**src/rtl/pak_dsp_rif_pkg.sv**
```systemverilog
// Shared constants and types for the pak_dsp register interface: address map,
// ID value, CTRL field positions and the APB responder state machine.
package pak_dsp_rif_pkg;

  localparam logic [31:0] ID_OFFS     = 32'h0000_0000;
  localparam logic [31:0] CTRL_OFFS   = 32'h0000_0004;
  localparam logic [31:0] STATUS_OFFS = 32'h0000_0008;
  localparam logic [31:0] DUC_BASE    = 32'h0000_0040;
  localparam logic [31:0] DDC_BASE    = 32'h0000_0080;

  localparam logic [31:0] ID_VALUE = 32'h5044_5350;

  localparam int CTRL_DUC_COMMIT  = 0;
  localparam int CTRL_DDC_COMMIT  = 1;
  localparam int CTRL_DUC_BYP_LSB = 4;
  localparam int CTRL_DDC_BYP_LSB = 8;

  localparam logic [1:0] BYPASS_RESET = 2'b11;

  typedef enum logic [1:0] {
    IDLE,
    WAIT,
    RESP
  } apb_state_e;

  // SEL_ERR covers unmapped addresses and writes to read-only registers.
  typedef enum logic [2:0] {
    SEL_ID,
    SEL_CTRL,
    SEL_STATUS,
    SEL_DUC,
    SEL_DDC,
    SEL_ERR
  } reg_sel_e;

  function automatic logic [31:0] ctrl_readback(input logic [1:0] duc_bp,
                                                input logic [1:0] ddc_bp);
    logic [31:0] v;
    v = '0;
    v[CTRL_DUC_BYP_LSB +: 2] = duc_bp;
    v[CTRL_DDC_BYP_LSB +: 2] = ddc_bp;
    return v;
  endfunction

endpackage

```
**src/rtl/pak_dsp_coeff_bank.sv**
```systemverilog
// One chain's coefficient storage: software-visible shadow bank, filter-facing
// active bank, and the pending flag that gates the shadow-to-active copy.
module pak_dsp_coeff_bank #(
  parameter int COEFF_WIDTH = 16,
  parameter int N_COEFFS    = 16,
  parameter int IDX_W       = 4
) (
  input  logic                            clk,
  input  logic                            arst_n,
  input  logic                            wr_en,
  input  logic [IDX_W-1:0]                wr_idx,
  input  logic [COEFF_WIDTH-1:0]          wr_data,
  input  logic                            commit,
  input  logic                            idle,
  input  logic [IDX_W-1:0]                rd_idx,
  output logic [COEFF_WIDTH-1:0]          rd_data,
  output logic                            pending,
  output logic [N_COEFFS*COEFF_WIDTH-1:0] active_flat
);

  logic [COEFF_WIDTH-1:0] shadow_q [N_COEFFS];
  logic [COEFF_WIDTH-1:0] shadow_d [N_COEFFS];
  logic [COEFF_WIDTH-1:0] active_q [N_COEFFS];
  logic [COEFF_WIDTH-1:0] active_d [N_COEFFS];
  logic                   pending_q;
  logic                   pending_d;

  // The copy reads shadow_q, so a shadow write landing on the copy edge only
  // reaches the shadow bank. A fresh commit re-arms pending even on a copy edge.
  always_comb begin
    shadow_d  = shadow_q;
    active_d  = active_q;
    pending_d = pending_q;
    if (pending_q && idle) begin
      active_d  = shadow_q;
      pending_d = 1'b0;
    end
    if (commit) begin
      pending_d = 1'b1;
    end
    if (wr_en) begin
      shadow_d[wr_idx] = wr_data;
    end
  end

  always_ff @(posedge clk or negedge arst_n) begin
    if (!arst_n) begin
      shadow_q  <= '{default: '0};
      active_q  <= '{default: '0};
      pending_q <= 1'b0;
    end else begin
      shadow_q  <= shadow_d;
      active_q  <= active_d;
      pending_q <= pending_d;
    end
  end

  assign rd_data = shadow_q[rd_idx];
  assign pending = pending_q;

  for (genvar i = 0; i < N_COEFFS; i++) begin : g_flat
    assign active_flat[i*COEFF_WIDTH +: COEFF_WIDTH] = active_q[i];
  end

endmodule

```
**src/rtl/pak_dsp_rif.sv**
```systemverilog
// APB3 responder owning the bypass and coefficient configuration of the duc and
// ddc chains. Every access takes one wait state: IDLE -> WAIT -> RESP.
module pak_dsp_rif #(
  parameter int COEFF_WIDTH = 16,
  parameter int N_COEFFS_0  = 8,
  parameter int N_COEFFS_1  = 8,
  parameter int ADDR_WIDTH  = 8
) (
  input  logic                                          clk,
  input  logic                                          arst_n,
  input  logic                                          psel,
  input  logic                                          penable,
  input  logic                                          pwrite,
  input  logic [ADDR_WIDTH-1:0]                         paddr,
  input  logic [31:0]                                   pwdata,
  output logic                                          pready,
  output logic [31:0]                                   prdata,
  output logic                                          pslverr,
  input  logic                                          duc_idle,
  input  logic                                          ddc_idle,
  output logic [1:0]                                    duc_bypass,
  output logic [1:0]                                    ddc_bypass,
  output logic [(N_COEFFS_0+N_COEFFS_1)*COEFF_WIDTH-1:0] duc_coeffs,
  output logic [(N_COEFFS_0+N_COEFFS_1)*COEFF_WIDTH-1:0] ddc_coeffs
);

  import pak_dsp_rif_pkg::*;

  localparam int N_TOTAL = N_COEFFS_0 + N_COEFFS_1;
  localparam int IDX_W   = (N_TOTAL > 1) ? $clog2(N_TOTAL) : 1;

  if (COEFF_WIDTH > 32 || N_TOTAL > 16) begin : g_param_check
    $error("pak_dsp_rif: COEFF_WIDTH must be <= 32 and N_COEFFS_0+N_COEFFS_1 <= 16");
  end

  apb_state_e       state_q, state_d;
  reg_sel_e         sel_q, sel_d;
  logic             write_q, write_d;
  logic [IDX_W-1:0] idx_q, idx_d;
  logic [31:0]      wdata_q, wdata_d;
  logic [1:0]       duc_bp_q, duc_bp_d;
  logic [1:0]       ddc_bp_q, ddc_bp_d;
  logic             pready_q, pready_d;
  logic [31:0]      prdata_q, prdata_d;
  logic             pslverr_q, pslverr_d;

  logic [31:0]      addr_al;
  logic [31:0]      duc_off;
  logic [31:0]      ddc_off;
  reg_sel_e         dec_sel;
  logic [IDX_W-1:0] dec_idx;

  logic                   duc_wr, ddc_wr;
  logic                   duc_commit, ddc_commit;
  logic [COEFF_WIDTH-1:0] duc_rd, ddc_rd;
  logic                   duc_pending, ddc_pending;
  logic                   unused_wdata;

  // Write direction is folded into the decode so RO writes surface as errors.
  always_comb begin
    addr_al = 32'(paddr) & ~32'h3;
    duc_off = addr_al - DUC_BASE;
    ddc_off = addr_al - DDC_BASE;
    dec_sel = SEL_ERR;
    dec_idx = '0;
    if (addr_al == ID_OFFS) begin
      dec_sel = pwrite ? SEL_ERR : SEL_ID;
    end else if (addr_al == CTRL_OFFS) begin
      dec_sel = SEL_CTRL;
    end else if (addr_al == STATUS_OFFS) begin
      dec_sel = pwrite ? SEL_ERR : SEL_STATUS;
    end else if (addr_al >= DUC_BASE && duc_off < 32'(4 * N_TOTAL)) begin
      dec_sel = SEL_DUC;
      dec_idx = duc_off[IDX_W+1:2];
    end else if (addr_al >= DDC_BASE && ddc_off < 32'(4 * N_TOTAL)) begin
      dec_sel = SEL_DDC;
      dec_idx = ddc_off[IDX_W+1:2];
    end
  end

  always_comb begin
    state_d    = state_q;
    sel_d      = sel_q;
    write_d    = write_q;
    idx_d      = idx_q;
    wdata_d    = wdata_q;
    duc_bp_d   = duc_bp_q;
    ddc_bp_d   = ddc_bp_q;
    pready_d   = 1'b0;
    prdata_d   = '0;
    pslverr_d  = 1'b0;
    duc_wr     = 1'b0;
    ddc_wr     = 1'b0;
    duc_commit = 1'b0;
    ddc_commit = 1'b0;
    case (state_q)
      IDLE: begin
        if (psel && penable) begin
          state_d = WAIT;
          sel_d   = dec_sel;
          write_d = pwrite;
          idx_d   = dec_idx;
          wdata_d = pwdata;
        end
      end
      WAIT: begin
        state_d  = RESP;
        pready_d = 1'b1;
        if (sel_q == SEL_ERR) begin
          pslverr_d = 1'b1;
        end else if (write_q) begin
          case (sel_q)
            SEL_CTRL: begin
              duc_bp_d   = wdata_q[CTRL_DUC_BYP_LSB +: 2];
              ddc_bp_d   = wdata_q[CTRL_DDC_BYP_LSB +: 2];
              duc_commit = wdata_q[CTRL_DUC_COMMIT];
              ddc_commit = wdata_q[CTRL_DDC_COMMIT];
            end
            SEL_DUC: duc_wr = 1'b1;
            SEL_DDC: ddc_wr = 1'b1;
            default: ;
          endcase
        end else begin
          case (sel_q)
            SEL_ID:     prdata_d = ID_VALUE;
            SEL_CTRL:   prdata_d = ctrl_readback(duc_bp_q, ddc_bp_q);
            SEL_STATUS: prdata_d = {30'b0, ddc_pending, duc_pending};
            SEL_DUC:    prdata_d = 32'(duc_rd);
            SEL_DDC:    prdata_d = 32'(ddc_rd);
            default:    prdata_d = '0;
          endcase
        end
      end
      RESP: begin
        state_d = IDLE;
      end
      default: begin
        state_d = IDLE;
      end
    endcase
  end

  always_ff @(posedge clk or negedge arst_n) begin
    if (!arst_n) begin
      state_q   <= IDLE;
      sel_q     <= SEL_ERR;
      write_q   <= 1'b0;
      idx_q     <= '0;
      wdata_q   <= '0;
      duc_bp_q  <= BYPASS_RESET;
      ddc_bp_q  <= BYPASS_RESET;
      pready_q  <= 1'b0;
      prdata_q  <= '0;
      pslverr_q <= 1'b0;
    end else begin
      state_q   <= state_d;
      sel_q     <= sel_d;
      write_q   <= write_d;
      idx_q     <= idx_d;
      wdata_q   <= wdata_d;
      duc_bp_q  <= duc_bp_d;
      ddc_bp_q  <= ddc_bp_d;
      pready_q  <= pready_d;
      prdata_q  <= prdata_d;
      pslverr_q <= pslverr_d;
    end
  end

  pak_dsp_coeff_bank #(
    .COEFF_WIDTH (COEFF_WIDTH),
    .N_COEFFS    (N_TOTAL),
    .IDX_W       (IDX_W)
  ) u_duc_bank (
    .clk         (clk),
    .arst_n      (arst_n),
    .wr_en       (duc_wr),
    .wr_idx      (idx_q),
    .wr_data     (wdata_q[COEFF_WIDTH-1:0]),
    .commit      (duc_commit),
    .idle        (duc_idle),
    .rd_idx      (idx_q),
    .rd_data     (duc_rd),
    .pending     (duc_pending),
    .active_flat (duc_coeffs)
  );

  pak_dsp_coeff_bank #(
    .COEFF_WIDTH (COEFF_WIDTH),
    .N_COEFFS    (N_TOTAL),
    .IDX_W       (IDX_W)
  ) u_ddc_bank (
    .clk         (clk),
    .arst_n      (arst_n),
    .wr_en       (ddc_wr),
    .wr_idx      (idx_q),
    .wr_data     (wdata_q[COEFF_WIDTH-1:0]),
    .commit      (ddc_commit),
    .idle        (ddc_idle),
    .rd_idx      (idx_q),
    .rd_data     (ddc_rd),
    .pending     (ddc_pending),
    .active_flat (ddc_coeffs)
  );

  assign unused_wdata = ^wdata_q;

  assign pready     = pready_q;
  assign prdata     = prdata_q;
  assign pslverr    = pslverr_q;
  assign duc_bypass = duc_bp_q;
  assign ddc_bypass = ddc_bp_q;

endmodule
```
**config.mk**
```make
export PLATFORM = asap7
export DESIGN_NAME = pak_dsp_rif
export DESIGN_NICKNAME = d
export VERILOG_FILES = /design/src/rtl/pak_dsp_rif_pkg.sv /design/src/rtl/pak_dsp_coeff_bank.sv /design/src/rtl/pak_dsp_rif.sv
export SDC_FILE = /design/constraint.sdc
export NUM_CORES = 1
export LEC_CHECK = 0
export BUFFER_PORTS_ARGS = -buffer_cell BUFx4_ASAP7_75t_R
export CAP_MARGIN = 0
export CORE_MARGIN = 2
export CORE_UTILIZATION = 54
export CORNER = WC
export DETAILED_ROUTE_END_ITERATION = 6
export GPL_ROUTABILITY_DRIVEN = 0
export GPL_TIMING_DRIVEN = 0
export HOLD_SLACK_MARGIN = 8.0
export PLACE_DENSITY = 0.78
export REMOVE_ABC_BUFFERS = 1
export SYNTH_ARGS = -nofsm -noshare
export SYNTH_HDL_FRONTEND = slang
export SYNTH_SLANG_ARGS = --single-unit
```
**constraint.sdc**
```tcl
# times in ps, capacitances in fF
create_clock -name clk -period 460 [get_ports clk]
set_clock_uncertainty 10 [all_clocks]
set_input_delay 23 -clock clk [delete_from_list [all_inputs] [get_ports clk]]
set_output_delay 23 -clock clk [all_outputs]
set_load 2 [all_outputs]
```
==> impl_results.md, run 1 <==
- P per Cell Area: 6190 mW/mm2
- Final Hold Violating Endpoints: 0
- Hold WC Path Type: in2reg
- Max-slew violation count: 0
- Filler cells: 6538
- Seq/Total Area, Yosys: 0.524
- Root Driver: BUFx8
- Post-Syn Instances: 5267
- RSZ-0062 raised after global routing: yes
- Final core occ: 0.712
- First-pass GRT wire length: 34.1 mm
- H-tree levels: 2
- Pre-CTS WS: -265 ps
- Synth warnings: 1
- Clock Pin Slew Worst Setup and Hold Paths: 26 ps
- Crit path max fanout: 6
- Number of global-route vias before repair: 51704
- Initial DRC Count: 1951
- Vias per inst: 8.14
- Design Area, Final: 0.00102 mm2
- Failing checks: setup timing
- Initial Util: 0.543
- Largest net degree at the start of global routing: 97
- Adder-Cell Fraction of Synth Area: 0
- Total of max-cap violations: 0
- Crit. End Element: flip-flop
- Highest clock rate: 1600 MHz
- WL per Instance: 3.32 um
- CTS tree: built
- Clock Path Buffers: 3
- Worst path cell trace: BUFx6f -> BUFx12f -> BUFx12f -> BUFx12f -> BUFx12f -> BUFx12f -> BUFx12f -> OA211x2 -> AO21x1 -> AO32x1 -> AO221x2 -> OA21x2
- Area Overhead vs Synth: 31.2%
- WHS: 24.0 ps
- Placed cell count: 7088
- WL M3: 12.8 mm
- Post-synthesis simple-gate area fraction: 0.138
- Drt pass-1 iters: 6
- M4 WL: 5.31 mm
- DP HPWL: 16.4 mm
- Final Critical Period: 626 ps
- Final setup margin: -166 ps
- Main combinational cell family by area after synthesis: compound AO/OA/AOI/OAI gates
- Share of cells above drive strength 1: 0.309
- Cell Area, Synth: 778 um2
- DRT M2 WL: 6.92 mm
- DP Area: 905 um2
- Most frequent CP cell: BUFx12f
- Rel. slew slack: 0.179
- Register bit total from synthesis: 1075
- Outcome: complete, but fails checks
- Lkg Pwr: 13.4 uW
- # IOs: 597
- Critical Path RT: 594 ps
- Final #Nets: 7514
- Die ar.: 0.00176 mm2
- Worst vdd ir: 0.00458 V
- Worst Tran Pin Value: 263 ps
- Core area: 0.00143 mm2
- IO Port Bufs: 566
- Syn Area/Cell: 0.148 um2
- Num rows: 140
- Slowest CP cell: DFFASRHQNx1
- Reg2Reg Setup Slack: -166 ps
- Period utilization: 1.36
- Post-synthesis xor/xnor area fraction: 0.000206
- Worst path max stage delay: 121 ps
- CP startpoint kind: flip-flop
- Die extent in y: 42.0 um
- Clock sinks: 1075
- DRC viols: 0
- Final wirelength: 26.1 mm
- Worst-Skew Late Latency: 167 ps
- Gr usage total: 0.157
- Number of CTS-inserted buffers: 59
- Antenna Nets Post-Route: 0
- Non-filler cells, final: 7864
- Total vias in the final route: 64040
- Yosys cell types: 36
- Worst Path Arrival: 759 ps
- Die X: 42.0 um
- GRT overflow: 0
- Compound-Gate Fraction of Synth Area: 0.237
- Kind of critical path: reg2reg
- ANT cells: 0
- Setup Viol. Count Final: 644
## stage by stage
step / power (uW) / TNS [ps]
detailed placement: 4420 / -143704
global placement: 4300 / -5624170
finish: 6310 / -33023
CTS: 6120 / -51024
global route: 6460 / -32966
floorplan: 3500 / -2866070
## metal layers
layer,GRT usage,vias to the layer above,share of wire
M3,0.321,7339,0.49
M7,0.00182,-,0.0013
M2,0.349,35060,0.26
M4,0.0724,775,0.20
M5,0.0306,35,0.037
M6,0,8,0.0021
M1,-,20823,-
## sequential cells by signal, summed over array words and instances, names as in the netlist
signal / count
sel_q: 3
u_duc_bank.shadow_q: 256
u_ddc_bank.active_flat: 256
prdata: 17
idx_q: 4
u_duc_bank.pending: 1
pslverr: 1
u_ddc_bank.pending: 1
ddc_bypass: 2
u_duc_bank.active_flat: 256
write_q: 1
state_q: 2
u_ddc_bank.shadow_q: 256
duc_bypass: 2
wdata_q: 16
pready: 1
## cell type report
type	count	area, um2	area share
flip-flops and latches	1075	408	0.399
multi-input cells	2942	302	0.296
repair buffers	1492	192	0.188
tie cells	1087	47.5	0.0466
inverters	808	36.0	0.0352
clock buffers	97	24.1	0.0237
well taps	351	10.2	0.0100
clock inverters	10	0.802	0.000785
repair inverters	2	0.146	0.000143
## synthesized netlist by cell type, drive strengths merged
library cell  count  area [um2]
NAND2           288        26.6
OA31              1       0.219
AND5              1       0.292
AND2             20        2.04
OR3              43        3.76
AOI21           738        86.1
OA33             16        2.33
OA21            319        32.6
AND3            774        68.4
OR4              11        1.12
TIELO             1      0.0437
DFFASRHQN      1075         408
INV             808        35.4
AO21            370        32.4
NOR2             47        4.17
BUF             487        43.9
OAI22             2       0.292
OA211           238        27.8
AO32              4       0.467
TIEHI             1      0.0437
XOR2              1       0.160
AND4              6       0.612
OR2               1      0.0875
AO221             7        1.02
AO22              8        1.05
## critical path, delay by kind of cell, from the launching register on
family,cells,cell delay [ps]
AOI/OAI and AO/OA,5,261
buffers and inverters,7,202
DFF,1,121
## path summary, 6_finish.rpt
check / startpoint / end / cells past startpoint
max: idx_q[1] / prdata[14] / 12
min: pwdata[8] / wdata_q[8] / 7
max reg2reg: idx_q[1] / prdata[14] / 12
min reg2reg: u_duc_bank.active_flat[214] / u_duc_bank.active_flat[214] / 1
max in group asynchronous: arst_n / u_ddc_bank.shadow_q[61] / 11
min in group asynchronous: arst_n / u_duc_bank.active_flat[100] / 8
## report_power, final
part	switching [uW]	internal (uW)	leakage [uW]
Clock	766	864	0.523
Combinational	1160	1230	10.6
Sequential	242	2040	2.27
Total	2170	4130	13.4
## repair_timing
action,CTS,global route
setup buffers,105,330
pin swaps,56,208
hold endpoints to repair,651,0
hold buffers,154,0
cloned,26,72
endpoints found under the setup margin,950,1052
## cells in the final DEF (no fill, tap or decap), drive strengths merged, types with 2 or more instances in the layout
cell type,count
AND2,24
AND3,813
AND4,6
AO21,370
AO22,8
AO221,7
AO32,4
AOI21,738
BUF,1589
DFFASRHQN,1075
INV,820
NAND2,292
NOR2,47
OA21,319
OA211,238
OA33,16
OAI22,2
OR3,43
OR4,11
TIEHI,1075
TIELO,12
## logic make-up after synthesis
kind of cell	Yosys count
AOI/OAI and AO/OA	1703
buffers and inverters	1295
and+or+nand+nor	1191
DFF	1075
other	2
xor gates and xnor gates	1
Power figures use the tool's default switching activity.
==> run 2: changes to the inputs <==
--- a/config.mk
+++ b/config.mk
@@ -8,13 +8,13 @@
 export BUFFER_PORTS_ARGS = -buffer_cell BUFx4_ASAP7_75t_R
 export CAP_MARGIN = 0
 export CORE_MARGIN = 2
-export CORE_UTILIZATION = 54
+export CORE_UTILIZATION = 60
 export CORNER = WC
 export DETAILED_ROUTE_END_ITERATION = 6
 export GPL_ROUTABILITY_DRIVEN = 0
 export GPL_TIMING_DRIVEN = 0
 export HOLD_SLACK_MARGIN = 8.0
-export PLACE_DENSITY = 0.78
+export PLACE_DENSITY = 0.82
 export REMOVE_ABC_BUFFERS = 1
 export SYNTH_ARGS = -nofsm -noshare
 export SYNTH_HDL_FRONTEND = slang
==> constraint.sdc (replaced) <==
# times in ps, capacitances in fF
create_clock -name clk -period 660 [get_ports clk]
set_clock_uncertainty 10 [all_clocks]
set_input_delay 33 -clock clk [delete_from_list [all_inputs] [get_ports clk]]
set_output_delay 33 -clock clk [all_outputs]
set_load 2 [all_outputs]
==> impl_results.md, run 2 (synthesis results as in run 1) <==
- Initial DRC Count: 2149
- Critical Path RT: 792 ps
- Worst Path Arrival: 802 ps
- Total of max-cap violations: 0
- Max-slew violation count: 18
- Initial Util: 0.608
- Clock sinks: 1075
- Placed cell count: 7067
- Largest net degree at the start of global routing: 99
- Worst Tran Pin Value: 331 ps
- IO Port Bufs: 566
- Root Driver: BUFx8
- Share of cells above drive strength 1: 0.258
- Gr usage total: 0.167
- P per Cell Area: 4460 mW/mm2
- DP HPWL: 16.2 mm
- GRT overflow: 0
- RSZ-0062 raised after global routing: no
- CTS tree: built
- Rel. slew slack: -0.0342
- First-pass GRT wire length: 33.2 mm
- Highest clock rate: 1490 MHz
- Pre-CTS WS: -185 ps
- Hold WC Path Type: in2reg
- Vias per inst: 8.11
- Final #Nets: 7035
- Kind of critical path: reg2reg
- WHS: 17.3 ps
- Final wirelength: 23.1 mm
- Area Overhead vs Synth: 21.5%
- Commonest cells after routing, fill and taps aside: DFFASRHQNx1, TIEHIx1, INVx1, AND3x1, AOI21x1
- Die X: 40.0 um
- Setup Viol. Count Final: 2
- Crit. End Element: flip-flop
- Worst vdd ir: 0.00287 V
- Final Hold Violating Endpoints: 0
- H-tree levels: 2
- Die extent in y: 40.0 um
- Non-filler cells, final: 7362
- Lkg Pwr: 11.1 uW
- Number of global-route vias before repair: 51467
- Worst setup path startpoint: idx_q[0]
- Outcome: complete, but fails checks
- Period utilization: 1.01
- Clock Pin Slew Worst Setup and Hold Paths: 27 ps
- Number of CTS-inserted buffers: 57
- Final setup margin: -9.69 ps
- CP startpoint kind: flip-flop
- Num rows: 132
- Drt pass-1 iters: 5
- Total vias in the final route: 59671
- Core area: 0.00128 mm2
- Final Critical Period: 670 ps
- Die ar.: 0.00160 mm2
- WL per Instance: 3.13 um
- Hold Startpoint: paddr[7]
- Failing checks: slew limit, setup timing
- Final core occ: 0.739
- Clock Path Buffers: 3
- Worst-Skew Late Latency: 166 ps
- Antenna Nets Post-Route: 0
- DRC viols: 0
- # IOs: 597
- ANT cells: 0
- Crit path max fanout: 8
- R2R Path Start: idx_q[0]
[run 2: cell types whose count changed in the layout (fill, tap and decap cells not counted), moves of 12 or more]
cell and delta:
AND3x4 -32, BUFx6f -38, BUFx2 -201, BUFx4f -13, NAND2x1 +17, NAND2x2 -20
BUFx16f -12, BUFx3 -39, BUFx12f -140
[run 2: layout make-up]
type | count | area [um2]
Clock buffer | 87 | 22.9
Timing Repair inverter | 3 | 0.204
Fill cell | 5989 | 335
Multi-Input combinational cell | 2902 | 293
Clock inverter | 15 | 1.22
Inverter | 808 | 35.7
Tap cell | 331 | 9.65
Timing Repair Buffer | 1054 | 127
Tie cell | 1087 | 47.5
Sequential cell | 1075 | 408
[run 2: through the flow]
step | instance area [um2] | setup TNS (ps) | total power [uW]
final | 945 | -9.85 | 4210
after global routing | 945 | 0 | 4320
after CTS | 943 | 0 | 4190
after detailed placement | 904 | -38448 | 3080
after global placement | 849 | -5149550 | 3060
after floorplan | 782 | -2657300 | 2520
[run 2: report_power, final]
group / internal (uW) / switching, uW / total (uW)
clock network: 581 / 531 / 1110
logic: 753 / 749 / 1510
registers: 1420 / 168 / 1590
total: 2750 / 1450 / 4210
[run 2: final timing paths]
path | slack, ps | endpoint | depth (start not counted)
setup / recovery | -10 | prdata[8] | 9
hold / removal | 17 | idx_q[1] | 6
setup reg to reg | -10 | prdata[8] | 9
hold reg to reg | 73 | u_duc_bank.shadow_q[2] | 1
max in group asynchronous | 252 | u_ddc_bank.shadow_q[151] | 9
min in group asynchronous | 25 | u_duc_bank.shadow_q[100] | 7
[run 2: worst max-delay path, cell delays in order, from the launching register on]
cell and delay (ps):
DFFASRHQNx1 102, BUFx2 39, BUFx2 56, BUFx6f 48, BUFx6f 34, NOR2x1 61
OA211x2 89, OR4x1 78, AO221x1 73, OA21x2 46
[run 2: metal layers]
metal	wire, um	vias to the layer above	share of wire	global-route usage
M5	941	10	0.041	0.0396
M1	-	19789	-	-
M3	11500	6424	0.50	0.345
M2	6270	32810	0.27	0.363
M4	4310	638	0.19	0.0718
M6	7	0	0.00030	0
M7	0	-	0	0
[run 2: repair_timing]
action                     in CTS  in global routing
pin swaps                      22                  7
setup endpoints to repair     527                112
setup buffers                  35                 26
hold endpoints to repair      629                  0
cloned                         10                  1
hold buffers                  127                  0
==> run 3: changes to the inputs <==
--- a/config.mk
+++ b/config.mk
@@ -7,14 +7,16 @@
 export LEC_CHECK = 0
 export BUFFER_PORTS_ARGS = -buffer_cell BUFx4_ASAP7_75t_R
 export CAP_MARGIN = 0
+export CELL_PAD_IN_SITES_DETAIL_PLACEMENT = 1
+export CELL_PAD_IN_SITES_GLOBAL_PLACEMENT = 2
 export CORE_MARGIN = 2
-export CORE_UTILIZATION = 60
+export CORE_UTILIZATION = 41
 export CORNER = WC
 export DETAILED_ROUTE_END_ITERATION = 6
 export GPL_ROUTABILITY_DRIVEN = 0
 export GPL_TIMING_DRIVEN = 0
 export HOLD_SLACK_MARGIN = 8.0
-export PLACE_DENSITY = 0.82
+export PLACE_DENSITY_LB_ADDON = 0.1
 export REMOVE_ABC_BUFFERS = 1
 export SYNTH_ARGS = -nofsm -noshare
 export SYNTH_HDL_FRONTEND = slang
==> impl_results.md, run 3 (synthesis results as in run 1) <==
- Lkg Pwr: 11.5 uW
- Max-slew violation count: 0
- Clock sinks: 1075
- Clock Path Buffers: 3
- Area Overhead vs Synth: 23.4%
- CP startpoint kind: flip-flop
- Grt M3 use: 0.284
- CTS tree: built
- Clock Pin Slew Worst Setup and Hold Paths: 24 ps
- GRT overflow: 0
- Outcome: complete, but fails checks
- Total vias in the final route: 59359
- Number of global-route vias before repair: 52030
- Failing checks: setup timing
- Number of CTS-inserted buffers: 67
- Final Critical Period: 664 ps
- Critical Path RT: 744 ps
- Commonest cells after routing, fill and taps aside: DFFASRHQNx1, TIEHIx1, INVx1, AND3x1, AOI21x1
- Worst-Skew Late Latency: 135 ps
- H-tree levels: 3
- P per Cell Area: 4810 mW/mm2
- Worst Tran Pin Value: 316 ps
- Setup Viol. Count Final: 1
- Total of max-cap violations: 0
- Initial Util: 0.414
- Crit. End Element: flip-flop
- WL per Instance: 3.50 um
- Pre-CTS WS: -150 ps
- Worst Path Arrival: 748 ps
- Highest clock rate: 1510 MHz
- Final setup margin: -4.07 ps
- # IOs: 597
- ANT cells: 0
- First-pass GRT wire length: 36.4 mm
- Filler cells: 12203
- Worst vdd ir: 0.00375 V
- Core area: 0.00188 mm2
- IO Port Bufs: 566
- Worst setup path startpoint: idx_q[2]
- Kind of critical path: reg2reg
- Gr usage total: 0.133
- Crit path max fanout: 35
- Largest net degree at the start of global routing: 88
- Hold WC Path Type: in2async
- Drt pass-1 iters: 6
- DP HPWL: 18.6 mm
- Final Hold Violating Endpoints: 0
- Num rows: 160
- Root Driver: BUFx16f
- Final core occ: 0.511
- Die extent in y: 47.6 um
- Rel. slew slack: 0.0135
- Die X: 47.6 um
- DRC viols: 0
- R2R Path Start: idx_q[2]
- Initial DRC Count: 1561
- Antenna Nets Post-Route: 0
- Final wirelength: 26.0 mm
- GR Util M2: 0.299
- Vias per inst: 7.99
- GR Util M4: 0.0421
- RSZ-0062 raised after global routing: yes
- Share of cells above drive strength 1: 0.258
- Final #Nets: 7027
- GRT busiest layer: M2
- Period utilization: 1.01
- Die ar.: 0.00226 mm2
-- run 3: area by class of cell --
cell class	count	area (um2)	area share
clock inverter	15	1.24	0.00129
inverter	808	35.8	0.0373
sequential	1075	408	0.424
multi-input combinational	2901	293	0.305
clock buffer	105	35.3	0.0367
tie	1087	47.5	0.0495
timing repair buffer	1040	128	0.134
tap	401	11.7	0.0122
-- run 3: power breakdown --
part	switching [uW]	total, uW	internal [uW]
registers	165	1590	1420
clock network	569	1510	941
logic	758	1520	755
-- run 3: worst max-delay path: stages (launching register included) --
cell and delay (ps):
DFFASRHQNx1 120, BUFx2 66, BUFx6f 42, AND2x6 63, BUFx16f 54, BUFx16f 50
NAND2x1 67, BUFx6f 49, BUFx6f 30, OA21x2 33
-- run 3: per-stage QoR --
| stage | cells | TNS (ps) | total power (uW) | hold slack, ps | cell area (um2) |
|---|---|---|---|---|---|
| floorplan | 5865 | -2657300 | 2520 | -19.8 | 782 |
| global placement | 6832 | -5595700 | 3100 | 72.0 | 851 |
| detailed placement | 7161 | -30480 | 3120 | 39.6 | 911 |
| CTS | 7401 | -3026 | 4640 | 8.57 | 957 |
| global route | 7432 | -5.82 | 4760 | 16.1 | 960 |
| finish | 7432 | -4.07 | 4620 | 23.8 | 960 |
-- run 3: layer usage --
layer / routed length [um] / vias to the layer above
M1: - / 19780
M2: 9420 / 35493
M3: 13300 / 3623
M4: 2700 / 463
M5: 632 / 0
M6: 0 / 0
M7: 0 / -
-- run 3: worst paths after layout --
check                      cells after the start  slack [ps]                     endpoint
min                                            6          24  u_ddc_bank.active_flat[148]
min reg2reg                                    1          73     u_ddc_bank.shadow_q[151]
min in group clk                               5          27                     idx_q[1]
max reg2reg                                    9          -4      u_duc_bank.shadow_q[78]
max in group asynchronous                     11          69  u_duc_bank.active_flat[214]
max                                            9          -4      u_duc_bank.shadow_q[78]
-- run 3: what timing repair did --
| item | 4_1_cts | 5_1_grt |
|---|---|---|
| hold buffers | 102 | 0 |
| endpoints found under the hold margin | 404 | 0 |
| cloned | 3 | 3 |
| pin swaps | 21 | 9 |
| setup buffers | 17 | 28 |
| endpoints found under the setup margin | 424 | 233 |
